**config.mk**
```make
export PLATFORM = ihp-sg13g2
export DESIGN_NAME = fetch_pc_unit
export DESIGN_NICKNAME = d
export VERILOG_FILES = /design/src/rtl/fetch_pc_unit.sv
export SDC_FILE = /design/constraint.sdc
export NUM_CORES = 1
export LEC_CHECK = 0
export BUFFER_PORTS_ARGS = -buffer_cell sg13g2_buf_2
export CAP_MARGIN = 25
export CORE_ASPECT_RATIO = 0.9
export CORE_MARGIN = 20
export CORE_UTILIZATION = 54
export CTS_CLUSTER_DIAMETER = 200
export CTS_CLUSTER_SIZE = 7
export DETAILED_ROUTE_END_ITERATION = 8
export PLACE_DENSITY = 0.93
export RECOVER_POWER = 100
export SLEW_MARGIN = 20
export SYNTH_ARGS = -nofsm -noshare
export SYNTH_HDL_FRONTEND = slang
export SYNTH_SLANG_ARGS = --single-unit
```
**constraint.sdc**
```tcl
create_clock -name clk -period 2.7 [get_ports clk]
set_input_delay 0.27 -clock clk [delete_from_list [all_inputs] [get_ports clk]]
set_output_delay 0.27 -clock clk [all_outputs]
set_load 0.02 [all_outputs]
```
**src/rtl/fetch_pc_unit.sv**
```systemverilog
// Program counter and instruction-fetch sequencer.
// Holds the word-addressed PC and fetches one instruction per req/ack handshake.
// It presents the instruction to the datapath and advances the PC on commit.
// Handshake: imem_req is high for the whole FETCH state, and imem_addr is held at pc.
// The transfer happens on the rising edge where imem_req and imem_ack are both high.
// commit is honoured only while instr_valid is high.
module fetch_pc_unit #(
   parameter logic [29:0] RESET_PC = 30'h0010_0000
) (
   input  logic        clk,
   input  logic        rst_n,
   output logic        imem_req,
   output logic [29:0] imem_addr,
   input  logic        imem_ack,
   input  logic [31:0] imem_rdata,
   output logic [31:0] instr,
   output logic        instr_valid,
   input  logic        commit,
   input  logic        branch_taken,
   input  logic [29:0] branch_off,
   input  logic        jump,
   input  logic [25:0] jump_target,
   input  logic        jump_reg,
   input  logic [31:0] reg_target,
   output logic [29:0] pc,
   output logic [29:0] pc_plus1,
   output logic        misaligned,
   output logic [1:0]  state_dbg
);

   typedef enum logic [1:0] {
      IDLE  = 2'd0,
      FETCH = 2'd1,
      EXEC  = 2'd2,
      HALT  = 2'd3
   } state_t;

   state_t      state_q, state_d;
   logic [29:0] pc_q, pc_d;
   logic [31:0] instr_q, instr_d;
   logic        misaligned_q, misaligned_d;

   logic [29:0] next_pc;
   logic        jr_misaligned;

   // State registers. Reset is synchronous and overrides every other input.
   always_ff @(posedge clk) begin
      if (!rst_n) begin
         state_q      <= IDLE;
         pc_q         <= RESET_PC;
         instr_q      <= 32'd0;
         misaligned_q <= 1'b0;
      end else begin
         state_q      <= state_d;
         pc_q         <= pc_d;
         instr_q      <= instr_d;
         misaligned_q <= misaligned_d;
      end
   end

   // Next-PC selection: JR, then J, then taken branch, then sequential.
   // All arithmetic wraps silently at 2^30.
   always_comb begin
      pc_plus1      = pc_q + 30'd1;
      jr_misaligned = jump_reg && (reg_target[1:0] != 2'b00);
      if (jump_reg) begin
         next_pc = reg_target[31:2];
      end else if (jump) begin
         next_pc = {pc_plus1[29:26], jump_target};
      end else if (branch_taken) begin
         next_pc = pc_plus1 + branch_off;
      end else begin
         next_pc = pc_plus1;
      end
   end

   // Sequencer: idle for one cycle, then fetch, execute, and either refetch or halt.
   always_comb begin
      state_d      = state_q;
      pc_d         = pc_q;
      instr_d      = instr_q;
      misaligned_d = misaligned_q;
      case (state_q)
         IDLE: begin
            state_d = FETCH;
         end
         FETCH: begin
            if (imem_ack) begin
               instr_d = imem_rdata;
               state_d = EXEC;
            end
         end
         EXEC: begin
            if (commit) begin
               if (jr_misaligned) begin
                  // A misaligned JR leaves pc untouched and parks the unit.
                  misaligned_d = 1'b1;
                  state_d      = HALT;
               end else begin
                  pc_d    = next_pc;
                  state_d = FETCH;
               end
            end
         end
         default: begin
            state_d = HALT;
         end
      endcase
   end

   assign imem_req    = (state_q == FETCH);
   assign instr_valid = (state_q == EXEC);
   assign imem_addr   = pc_q;
   assign pc          = pc_q;
   assign instr       = instr_q;
   assign misaligned  = misaligned_q;
   assign state_dbg   = state_q;

endmodule
```
==> results.cfg, run 1 <==
[outcome]
status = finished, violations left
violations = max-fanout violations

[worst_setup_path]
r2r_slack_ns = 0.03
critical_path_class = reg2reg
end_kind = flop
r2r_end = imem_addr[29]
arrival_ns = 2.84
startpoint_type = flop
timing.rr.start = imem_addr[10]
crit_fanout = 6
reg2reg_depth = 18
required_ns = 2.87

[grt]
metal2_usage_pct = 31.3
gr-usage-all-layers_pct = 12.4
use_metal3_pct = 19.2
first_global_vias = 7528
grt_pass1_wl_mm = 51.7
grt_max_degree = 17
gr-usage-metal4_pct = 0.233
overflow = 0
busiest_layer = Metal2
grt_antenna_before_repair = 0

[die]
ioPinCount = 254
taps = 0
core_mm2 = 0.0215
die_h_um = 182
initial_core_util_pct = 56.7
dieArea_mm2 = 0.0362
die_w_um = 198
rows = 36

[place]
hpwl_mm = 28.5
gp_congestion = 0.603
placedCellCount = 1263
io_buffers = 253

[layout]
fillers = 996
mostFrequentLayoutCells = buf_2 (222), buf_1 (160), o21ai_1 (119), nand2_1 (104), tiehi (65)
area_growth_pct = 29.6
final_nets = 1447
antenna_cells = 0
ff_latch_area_mm2 = 0.00320
drive_gt1_share_pct = 21.0
fin_cells = 1333
layout_commonest_cell = buf_2
multiInputGateArea_mm2 = 0.00776
utilization_pct = 73.4

[routing]
wirelength_metal2_mm = 18.3
wl_metal4_mm = 2.07
route.detailed.drc = 0
routedWlPerCell_um = 27.2
drt_iter0_drc = 628
dr.pass1.iters = 5
vias_per_cell = 6.03
wl_metal3_mm = 15.9
antenna_left = 0
wl_mm = 36.2
vias = 8042

[synth]
seq_area_frac_synth_pct = 26.1
avgSynthCellArea_um2 = 12.6
ys_ff_latch = 65
synth.distinct_cells = 36
yosysWarningCount = 1
synthCells = 963
netlist_area_mm2 = 0.0122

[power_and_ir_drop]
internal_power_uw = 2450
p_switching_uw = 678
p_comb_share_pct = 14.9
sw_frac_of_total_pct = 21.7
p_per_area_mw_per_mm2 = 198
clkPwrFrac_pct = 41.6
p_leak_uw = 0.472
ir_drop_uv = 4090
p_seq_share_pct = 43.5

[timing]
fin_crit_ns = 2.67
hold_violations = 0
worst_pin_slew_ns = 0.406
fmax_ghz = 0.374
setup_viol = 0
fin_crit_sh_pct = 98.9
drv_fanout = 1
grt_setup_unrepaired = true
final_max_slew_viol_count = 0
hold_slack_ns = 0.191
fin_skew_ns = 0.00345
relSlewSlack_pct = 83.8

[clocking]
path_clk_slew_ns = 0.03
ctsHoldBuffers = 0
cts_tree = done
clk_latency_ns = 0.29
cts-buffers-inserted = 17
clockBufferDepth = 2
cts.sinks = 65
cts_root_buf = buf_8
cts_max_level = 4

[worst_hold_path]
holdPathEnd = imem_addr[28]
hold_start = reg_target[30]
hold_depth = 3
hp-class = in2reg

[flow_run]
max_cap_viol_count = 0
[logic make-up (layout without fill, tap and decap cells)]
kind of cell              after synthesis  in the layout  share of synthesized area [%]
AOI/OAI and AO/OA                     227            227                           18.3
xor gates and xnor gates               85             85                           10.1
buffers and inverters                 157            463                           10.7
DFF                                    65             65                           26.1
muxes                                  38             38                           5.66
other                                   1             65                         0.0596
and+or+nand+nor                       390            390                           28.9
[what timing repair did]
| action | 4_1_cts | 5_1_grt |
|---|---|---|
| gates resized for setup | 0 | 36 |
| setup buffers | 9 | 30 |
| pin swaps | 4 | 39 |
| setup endpoints to repair | 2 | 13 |
[through the flow]
step	cell area [um^2]	setup TNS, ns	power [uW]	worst slack (ns)
after floorplan	12600	0	1660	0.0920
after global placement	14600	0	1810	0.0981
after detailed placement	14600	-0.0468	1820	-0.0468
after CTS	15500	0	3130	0.000124
after global routing	15800	-0.288	3230	-0.104
final	15800	0	3130	0.0297
[power groups by stage]
stage,registers (uW),clock network [uW],logic (uW)
2_1_floorplan,1390,0,276
3_3_place_gp,1370,0,435
3_5_place_dp,1370,0,448
4_1_cts,1360,1310,456
5_1_grt,1360,1360,504
6_report,1360,1300,466
[worst max-delay path by stage]
stage	slack [ns]	end	startpoint	depth (start not counted)
2_1_floorplan	0.09	imem_addr[29]	imem_addr[3]	18
3_3_place_gp	0.1	imem_addr[29]	imem_addr[6]	16
3_5_place_dp	-0.05	imem_addr[29]	imem_addr[5]	16
4_1_cts	0.0001	imem_addr[21]	imem_addr[7]	17
5_1_grt	-0.10	imem_addr[26]	imem_addr[10]	18
6_report	0.03	imem_addr[29]	imem_addr[10]	18
[layer usage]
metal   up-vias  part of all wire, %
Metal1     3940                    -
Metal2     3701                   50
Metal3      395                   44
Metal4        6                  5.7
Metal5        -                0.055
[cell usage after synthesis (all sizes together)]
library cell | number | share of area (%)
or4 | 3 | 0.36
nand2 | 106 | 6.3
nand4 | 12 | 1.1
or3 | 5 | 0.52
mux2 | 38 | 5.7
nand2b | 29 | 2.2
nor2b | 13 | 0.97
and2 | 62 | 4.6
a22oi | 21 | 1.9
nand3b | 10 | 1.0
and4 | 5 | 0.60
tiehi | 1 | 0.060
nor2 | 51 | 3.1
buf | 116 | 8.9
a21oi | 58 | 4.4
xor2 | 28 | 3.3
nor3 | 24 | 1.9
a21o | 14 | 1.5
a221oi | 15 | 1.8
dfrbpq | 65 | 26
xnor2 | 57 | 6.8
o21ai | 119 | 8.9
or2 | 17 | 1.3
nand3 | 28 | 2.1
nor4 | 9 | 1.3
inv | 41 | 1.8
and3 | 16 | 1.7
[area by class of cell]
type	count	area share, %
Multi-Input combinational cell	740	49.2
Timing Repair Buffer	390	20.9
Sequential cell	65	20.3
Clock buffer	17	4.75
Tie cell	65	2.99
Inverter	41	1.43
Clock inverter	15	0.517
[sequential cells by signal (all words and copies together), names as in the netlist]
register / cells
state_dbg: 2
misaligned: 1
instr: 32
imem_addr: 30
[critical path, stage by stage (launching register included)]
cell      delay, ns
dfrbpq_1       0.18
buf_1          0.16
xnor2_1        0.24
and3_1         0.18
o21ai_1        0.09
a221oi_1       0.17
nand3_1        0.17
a221oi_1       0.18
buf_2          0.13
or2_1          0.11
o21ai_1        0.08
a22oi_1        0.09
nand3b_1       0.09
buf_4          0.10
a21oi_2        0.06
nor2_2         0.10
mux2_1         0.17
a221oi_1       0.17
o21ai_1        0.07
No activity file was read; power rests on OpenSTA's default activity.
==> run 2: changes to the inputs <==
--- a/config.mk
+++ b/config.mk
@@ -15,6 +15,7 @@
 export DETAILED_ROUTE_END_ITERATION = 8
 export PLACE_DENSITY = 0.93
 export RECOVER_POWER = 100
+export SETUP_SLACK_MARGIN = 0.2
 export SLEW_MARGIN = 20
 export SYNTH_ARGS = -nofsm -noshare
 export SYNTH_HDL_FRONTEND = slang
==> results.cfg, run 2 (synthesis results as in run 1) <==
[timing]
relSlewSlack_pct = 85.2
final_max_slew_viol_count = 0
drv_fanout = 1
fmax_ghz = 0.372
fin_crit_sh_pct = 99.6
fin_skew_ns = 0.00466
grt_setup_unrepaired = true
setup_viol = 0
fin_crit_ns = 2.69
worst_pin_slew_ns = 0.371
hold_violations = 0
setup_tns_ns = 0

[die]
taps = 0
ioPinCount = 254
die_w_um = 198
dieArea_mm2 = 0.0362
initial_core_util_pct = 56.7
die_h_um = 182
core_mm2 = 0.0215
rows = 36

[worst_setup_path]
arrival_ns = 2.86
required_ns = 2.87
r2r_slack_ns = 0.01
critical_path_class = reg2reg
crit_fanout = 6
end_kind = flop
startpoint_type = flop

[routing]
vias = 8482
drt_iter0_drc = 708
wl_metal4_mm = 3.25
wirelength_metal2_mm = 19.0
vias_per_cell = 6.19
routedWlPerCell_um = 27.7
wl_mm = 38.0
route.detailed.drc = 0
antenna_left = 0
wl_metal3_mm = 15.7
dr.pass1.iters = 4

[clocking]
cts-buffers-inserted = 17
path_clk_slew_ns = 0.03
cts_tree = done
cts.sinks = 65
cts_root_buf = buf_8
ctsHoldBuffers = 0
clk_latency_ns = 0.29
cts_max_level = 4
clockBufferDepth = 2

[power_and_ir_drop]
internal_power_uw = 2450
ir_drop_uv = 6240
clkPwrFrac_pct = 41.8
p_switching_uw = 699
p_leak_uw = 0.454
p_seq_share_pct = 43.2
p_comb_share_pct = 15.0
p_per_area_mw_per_mm2 = 195
sw_frac_of_total_pct = 22.2

[layout]
area_growth_pct = 32.9
mostFrequentLayoutCells = buf_2 (233), buf_1 (186), o21ai_1 (119), nand2_1 (103), tiehi (65)
antenna_cells = 0
layout_commonest_cell = buf_2
fillers = 973
fin_cells = 1371
final_nets = 1485
finish.instance_area_mm2 = 0.0162
drive_gt1_share_pct = 22.8
largest_reg_flops = 32

[grt]
gr-usage-all-layers_pct = 13.1
overflow = 0
grt_antenna_before_repair = 0
grt_max_degree = 17
grt_pass1_wl_mm = 54.7
first_global_vias = 7835

[place]
hpwl_mm = 28.5
io_buffers = 253
place_area_mm2 = 0.0146
gp_congestion = 0.602
placedCellCount = 1260

[worst_hold_path]
hp-class = in2reg

[flow_run]
max_cap_viol_count = 0

[outcome]
status = finished, violations left
violations = max-fanout violations
run 2: cell types whose count changed in the layout (fill, tap and decap cells not counted), moves of 3 or more:
cell      before  now
a21oi_1       54   49
buf_1        160  186
a21oi_2        4    9
nor2_1        47   43
nor2_2         4    8
dfrbpq_1      58   51
buf_8          2    5
dfrbpq_2       7   14
buf_2        222  233
run 2: power groups by stage:
stage               Clock, uW  Sequential (uW)  Combinational [uW]
finish                   1320             1360                 474
global route             1370             1370                 513
CTS                      1320             1360                 458
detailed placement          0             1370                 447
global placement            0             1370                 436
floorplan                   0             1390                 276
run 2: worst paths after layout:
kind | cells after the start | startpoint | end
worst min-delay path | 3 | reg_target[30] | imem_addr[28]
worst min register to register | 2 | state_dbg[0] | state_dbg[1]
worst max-delay path | 17 | imem_addr[17] | imem_addr[29]
worst max register to register | 17 | imem_addr[17] | imem_addr[29]
run 2: metrics by stage:
step / hold WS (ns) / setup WS, ns / total power, uW / utilization (%)
finish: 0.187 / 0.0109 / 3150 / 75.3
detailed placement: 0.345 / -0.0455 / 1820 / 67.8
global route: 0.186 / -0.0988 / 3250 / 75.3
CTS: 0.157 / 0.184 / 3140 / 74.0
global placement: 0.317 / 0.0195 / 1810 / 67.8
floorplan: 0.359 / 0.124 / 1660 / -
run 2: area by class of cell:
type / count / area [um^2] / share of cell area, %
clock inverter: 15 / 81.6 / 0.505
timing repair buffer: 428 / 3630 / 22.4
inverter: 41 / 225 / 1.39
multi-input combinational: 740 / 7810 / 48.3
clock buffer: 17 / 749 / 4.63
sequential: 65 / 3210 / 19.8
tie: 65 / 472 / 2.92
run 2: layer usage:
layer / global-route usage [%] / vias to the layer above / share of wire, %
Metal5: 0 / - / 0.047
Metal4: 0.663 / 4 / 8.5
Metal3: 19.5 / 544 / 41
Metal2: 33.9 / 3920 / 50
Metal1: - / 4014 / -
run 2: what timing repair did:
action | 4_1_cts | 5_1_grt
endpoints found under the setup margin | 16 | 22
resized for setup | 33 | 32
cloned | 0 | 0
setup buffers | 48 | 31
pin swaps | 29 | 34
run 2: critical path, stage by stage (launching register included):
cell and delay (ns):
dfrbpq_1 0.27, nand4_1 0.22, buf_1 0.12, nor4_2 0.14
nand3b_1 0.20, buf_1 0.13, nand2_1 0.07, nor2_1 0.05
a221oi_1 0.24, and4_1 0.22, o21ai_1 0.09, a22oi_1 0.09
nand3b_1 0.13, a21oi_2 0.09, nor2_2 0.11, mux2_1 0.18
a221oi_1 0.14, o21ai_1 0.07
==> run 3: changes to the inputs <==
--- a/config.mk
+++ b/config.mk
@@ -8,7 +8,6 @@
 export BUFFER_PORTS_ARGS = -buffer_cell sg13g2_buf_2
 export CAP_MARGIN = 25
 export CORE_ASPECT_RATIO = 0.9
-export CORE_MARGIN = 20
 export CORE_UTILIZATION = 54
 export CTS_CLUSTER_DIAMETER = 200
 export CTS_CLUSTER_SIZE = 7
==> results.cfg, run 3 (synthesis results as in run 1) <==
[outcome]
status = finished, violations left
violations = max-fanout violations, negative setup slack

[layout]
drive_gt1_share_pct = 23.2
fin_cells = 1382
ff_latch_area_mm2 = 0.00320
utilization_pct = 74.3
antenna_cells = 0
largest_reg_flops = 32
final_nets = 1496
finish.instance_area_mm2 = 0.0164
mostFrequentLayoutCells = buf_2 (224), buf_1 (201), o21ai_1 (119), nand2_1 (101), tiehi (65)
layout_commonest_cell = buf_2
fillers = 1020
multiInputGateArea_mm2 = 0.00789
area_growth_pct = 34.8

[grt]
grt_max_degree = 17
grt_antenna_before_repair = 0
grt_pass1_wl_mm = 55.2
gr-usage-all-layers_pct = 14.0
overflow = 0
metal2_usage_pct = 35.5
busiest_layer = Metal2
use_metal3_pct = 20.5
first_global_vias = 7940
gr-usage-metal4_pct = 1.61

[clocking]
cts_tree = done
clockBufferDepth = 2
cts_root_buf = buf_8
cts-buffers-inserted = 17
clk_latency_ns = 0.30
cts.sinks = 65
cts_max_level = 4
path_clk_slew_ns = 0.03

[timing]
setup_tns_ns = -0.237
fin_crit_ns = 2.79
fin_crit_sh_pct = 103
final_max_slew_viol_count = 0
hold_violations = 0
fin_skew_ns = 0.0131
relSlewSlack_pct = 86.9
drv_fanout = 1
setup_viol = 5
fmax_ghz = 0.358
worst_slack_ns = -0.0926
worst_pin_slew_ns = 0.328
grt_setup_unrepaired = true

[die]
core_mm2 = 0.0221
dieArea_mm2 = 0.0343
die_w_um = 193
rows = 37
initial_core_util_pct = 55.1
taps = 0
die_h_um = 177
ioPinCount = 254

[place]
placedCellCount = 1260
io_buffers = 253
place_area_mm2 = 0.0146
dpl_worst_slack_ns = -0.165
gp_congestion = 0.588
hpwl_mm = 27.6

[worst_setup_path]
arrival_ns = 2.96
end_kind = flop
crit_fanout = 7
reg2reg_depth = 20
critical_path_class = reg2reg
startpoint_type = flop
r2r_slack_ns = -0.09
required_ns = 2.86
r2r_end = imem_addr[26]
timing.rr.start = imem_addr[0]

[routing]
route.detailed.drc = 0
dr.pass1.iters = 5
routedWlPerCell_um = 28.3
vias = 8631
antenna_left = 0
wl_mm = 39.1
drt_iter0_drc = 869
vias_per_cell = 6.25

[worst_hold_path]
hp-class = in2reg
hold_depth = 3
hold_start = reg_target[30]
holdPathEnd = imem_addr[28]

[flow_run]
max_cap_viol_count = 0

[power_and_ir_drop]
p_per_area_mw_per_mm2 = 193
ir_drop_uv = 8910
p_leak_uw = 0.475
[run 3: cell count changes in the layout (fill, tap and decap cells not counted), sizes merged]
cell | previous run | this run
buf | 445 | 456
[run 3: metal layers]
| metal | vias to the layer above | wire, um |
|---|---|---|
| Metal3 | 640 | 15500 |
| Metal4 | 10 | 4370 |
| Metal2 | 3949 | 19100 |
| Metal1 | 4032 | - |
| Metal5 | - | 51 |
[run 3: what timing repair did]
| item | 4_1_cts | 5_1_grt |
|---|---|---|
| hold endpoints to repair | 0 | 0 |
| pin swaps | 42 | 66 |
| setup buffers | 49 | 41 |
| hold buffers | 0 | 0 |
| setup endpoints to repair | 16 | 24 |
| gates resized for setup | 31 | 50 |
[run 3: worst max path at each step]
| stage | startpoint | end | slack (ns) | cells past startpoint |
|---|---|---|---|---|
| after floorplan | imem_addr[3] | imem_addr[29] | 0.12 | 18 |
| after global placement | imem_addr[8] | imem_addr[29] | -0.02 | 18 |
| after detailed placement | imem_addr[4] | imem_addr[29] | -0.17 | 16 |
| after CTS | imem_addr[2] | imem_addr[29] | 0.12 | 19 |
| after global routing | imem_addr[0] | imem_addr[26] | -0.27 | 20 |
| final | imem_addr[0] | imem_addr[26] | -0.09 | 20 |
[run 3: worst max-delay path, stage by stage, from the launching register on]
cell	delay, ns
dfrbpq_2	0.19
nand4_1	0.16
buf_8	0.13
buf_16	0.08
nor4_2	0.15
buf_2	0.16
nand3_1	0.14
a21oi_2	0.10
o21ai_1	0.10
a221oi_1	0.25
buf_1	0.13
buf_2	0.08
and3_1	0.16
a221oi_1	0.12
o21ai_1	0.08
a22oi_1	0.08
o21ai_1	0.12
xor2_1	0.14
a21oi_1	0.10
o21ai_1	0.12
a21oi_1	0.08
[run 3: cell type report]
cell class              instances  share of cell area, %
repair buffers                439                   23.1
multi-input cells             740                   48.1
clock inverters                15                  0.497
inverters                      41                   1.38
flip-flops and latches         65                   19.5
clock buffers                  17                   4.57
tie cells                      65                   2.87
[run 3: power by group]
| part | internal (uW) | total (uW) | switching [uW] |
|---|---|---|---|
| combinational | 211 | 490 | 279 |
| sequential | 1350 | 1360 | 17.0 |
| clock | 902 | 1310 | 404 |
| total | 2460 | 3160 | 700 |
[run 3: through the flow]
stage	total power (uW)	hold slack [ns]
after global placement	1810	0.321
after floorplan	1660	0.359
after global routing	3250	0.185
final	3160	0.187
after CTS	3140	0.171
after detailed placement	1820	0.321
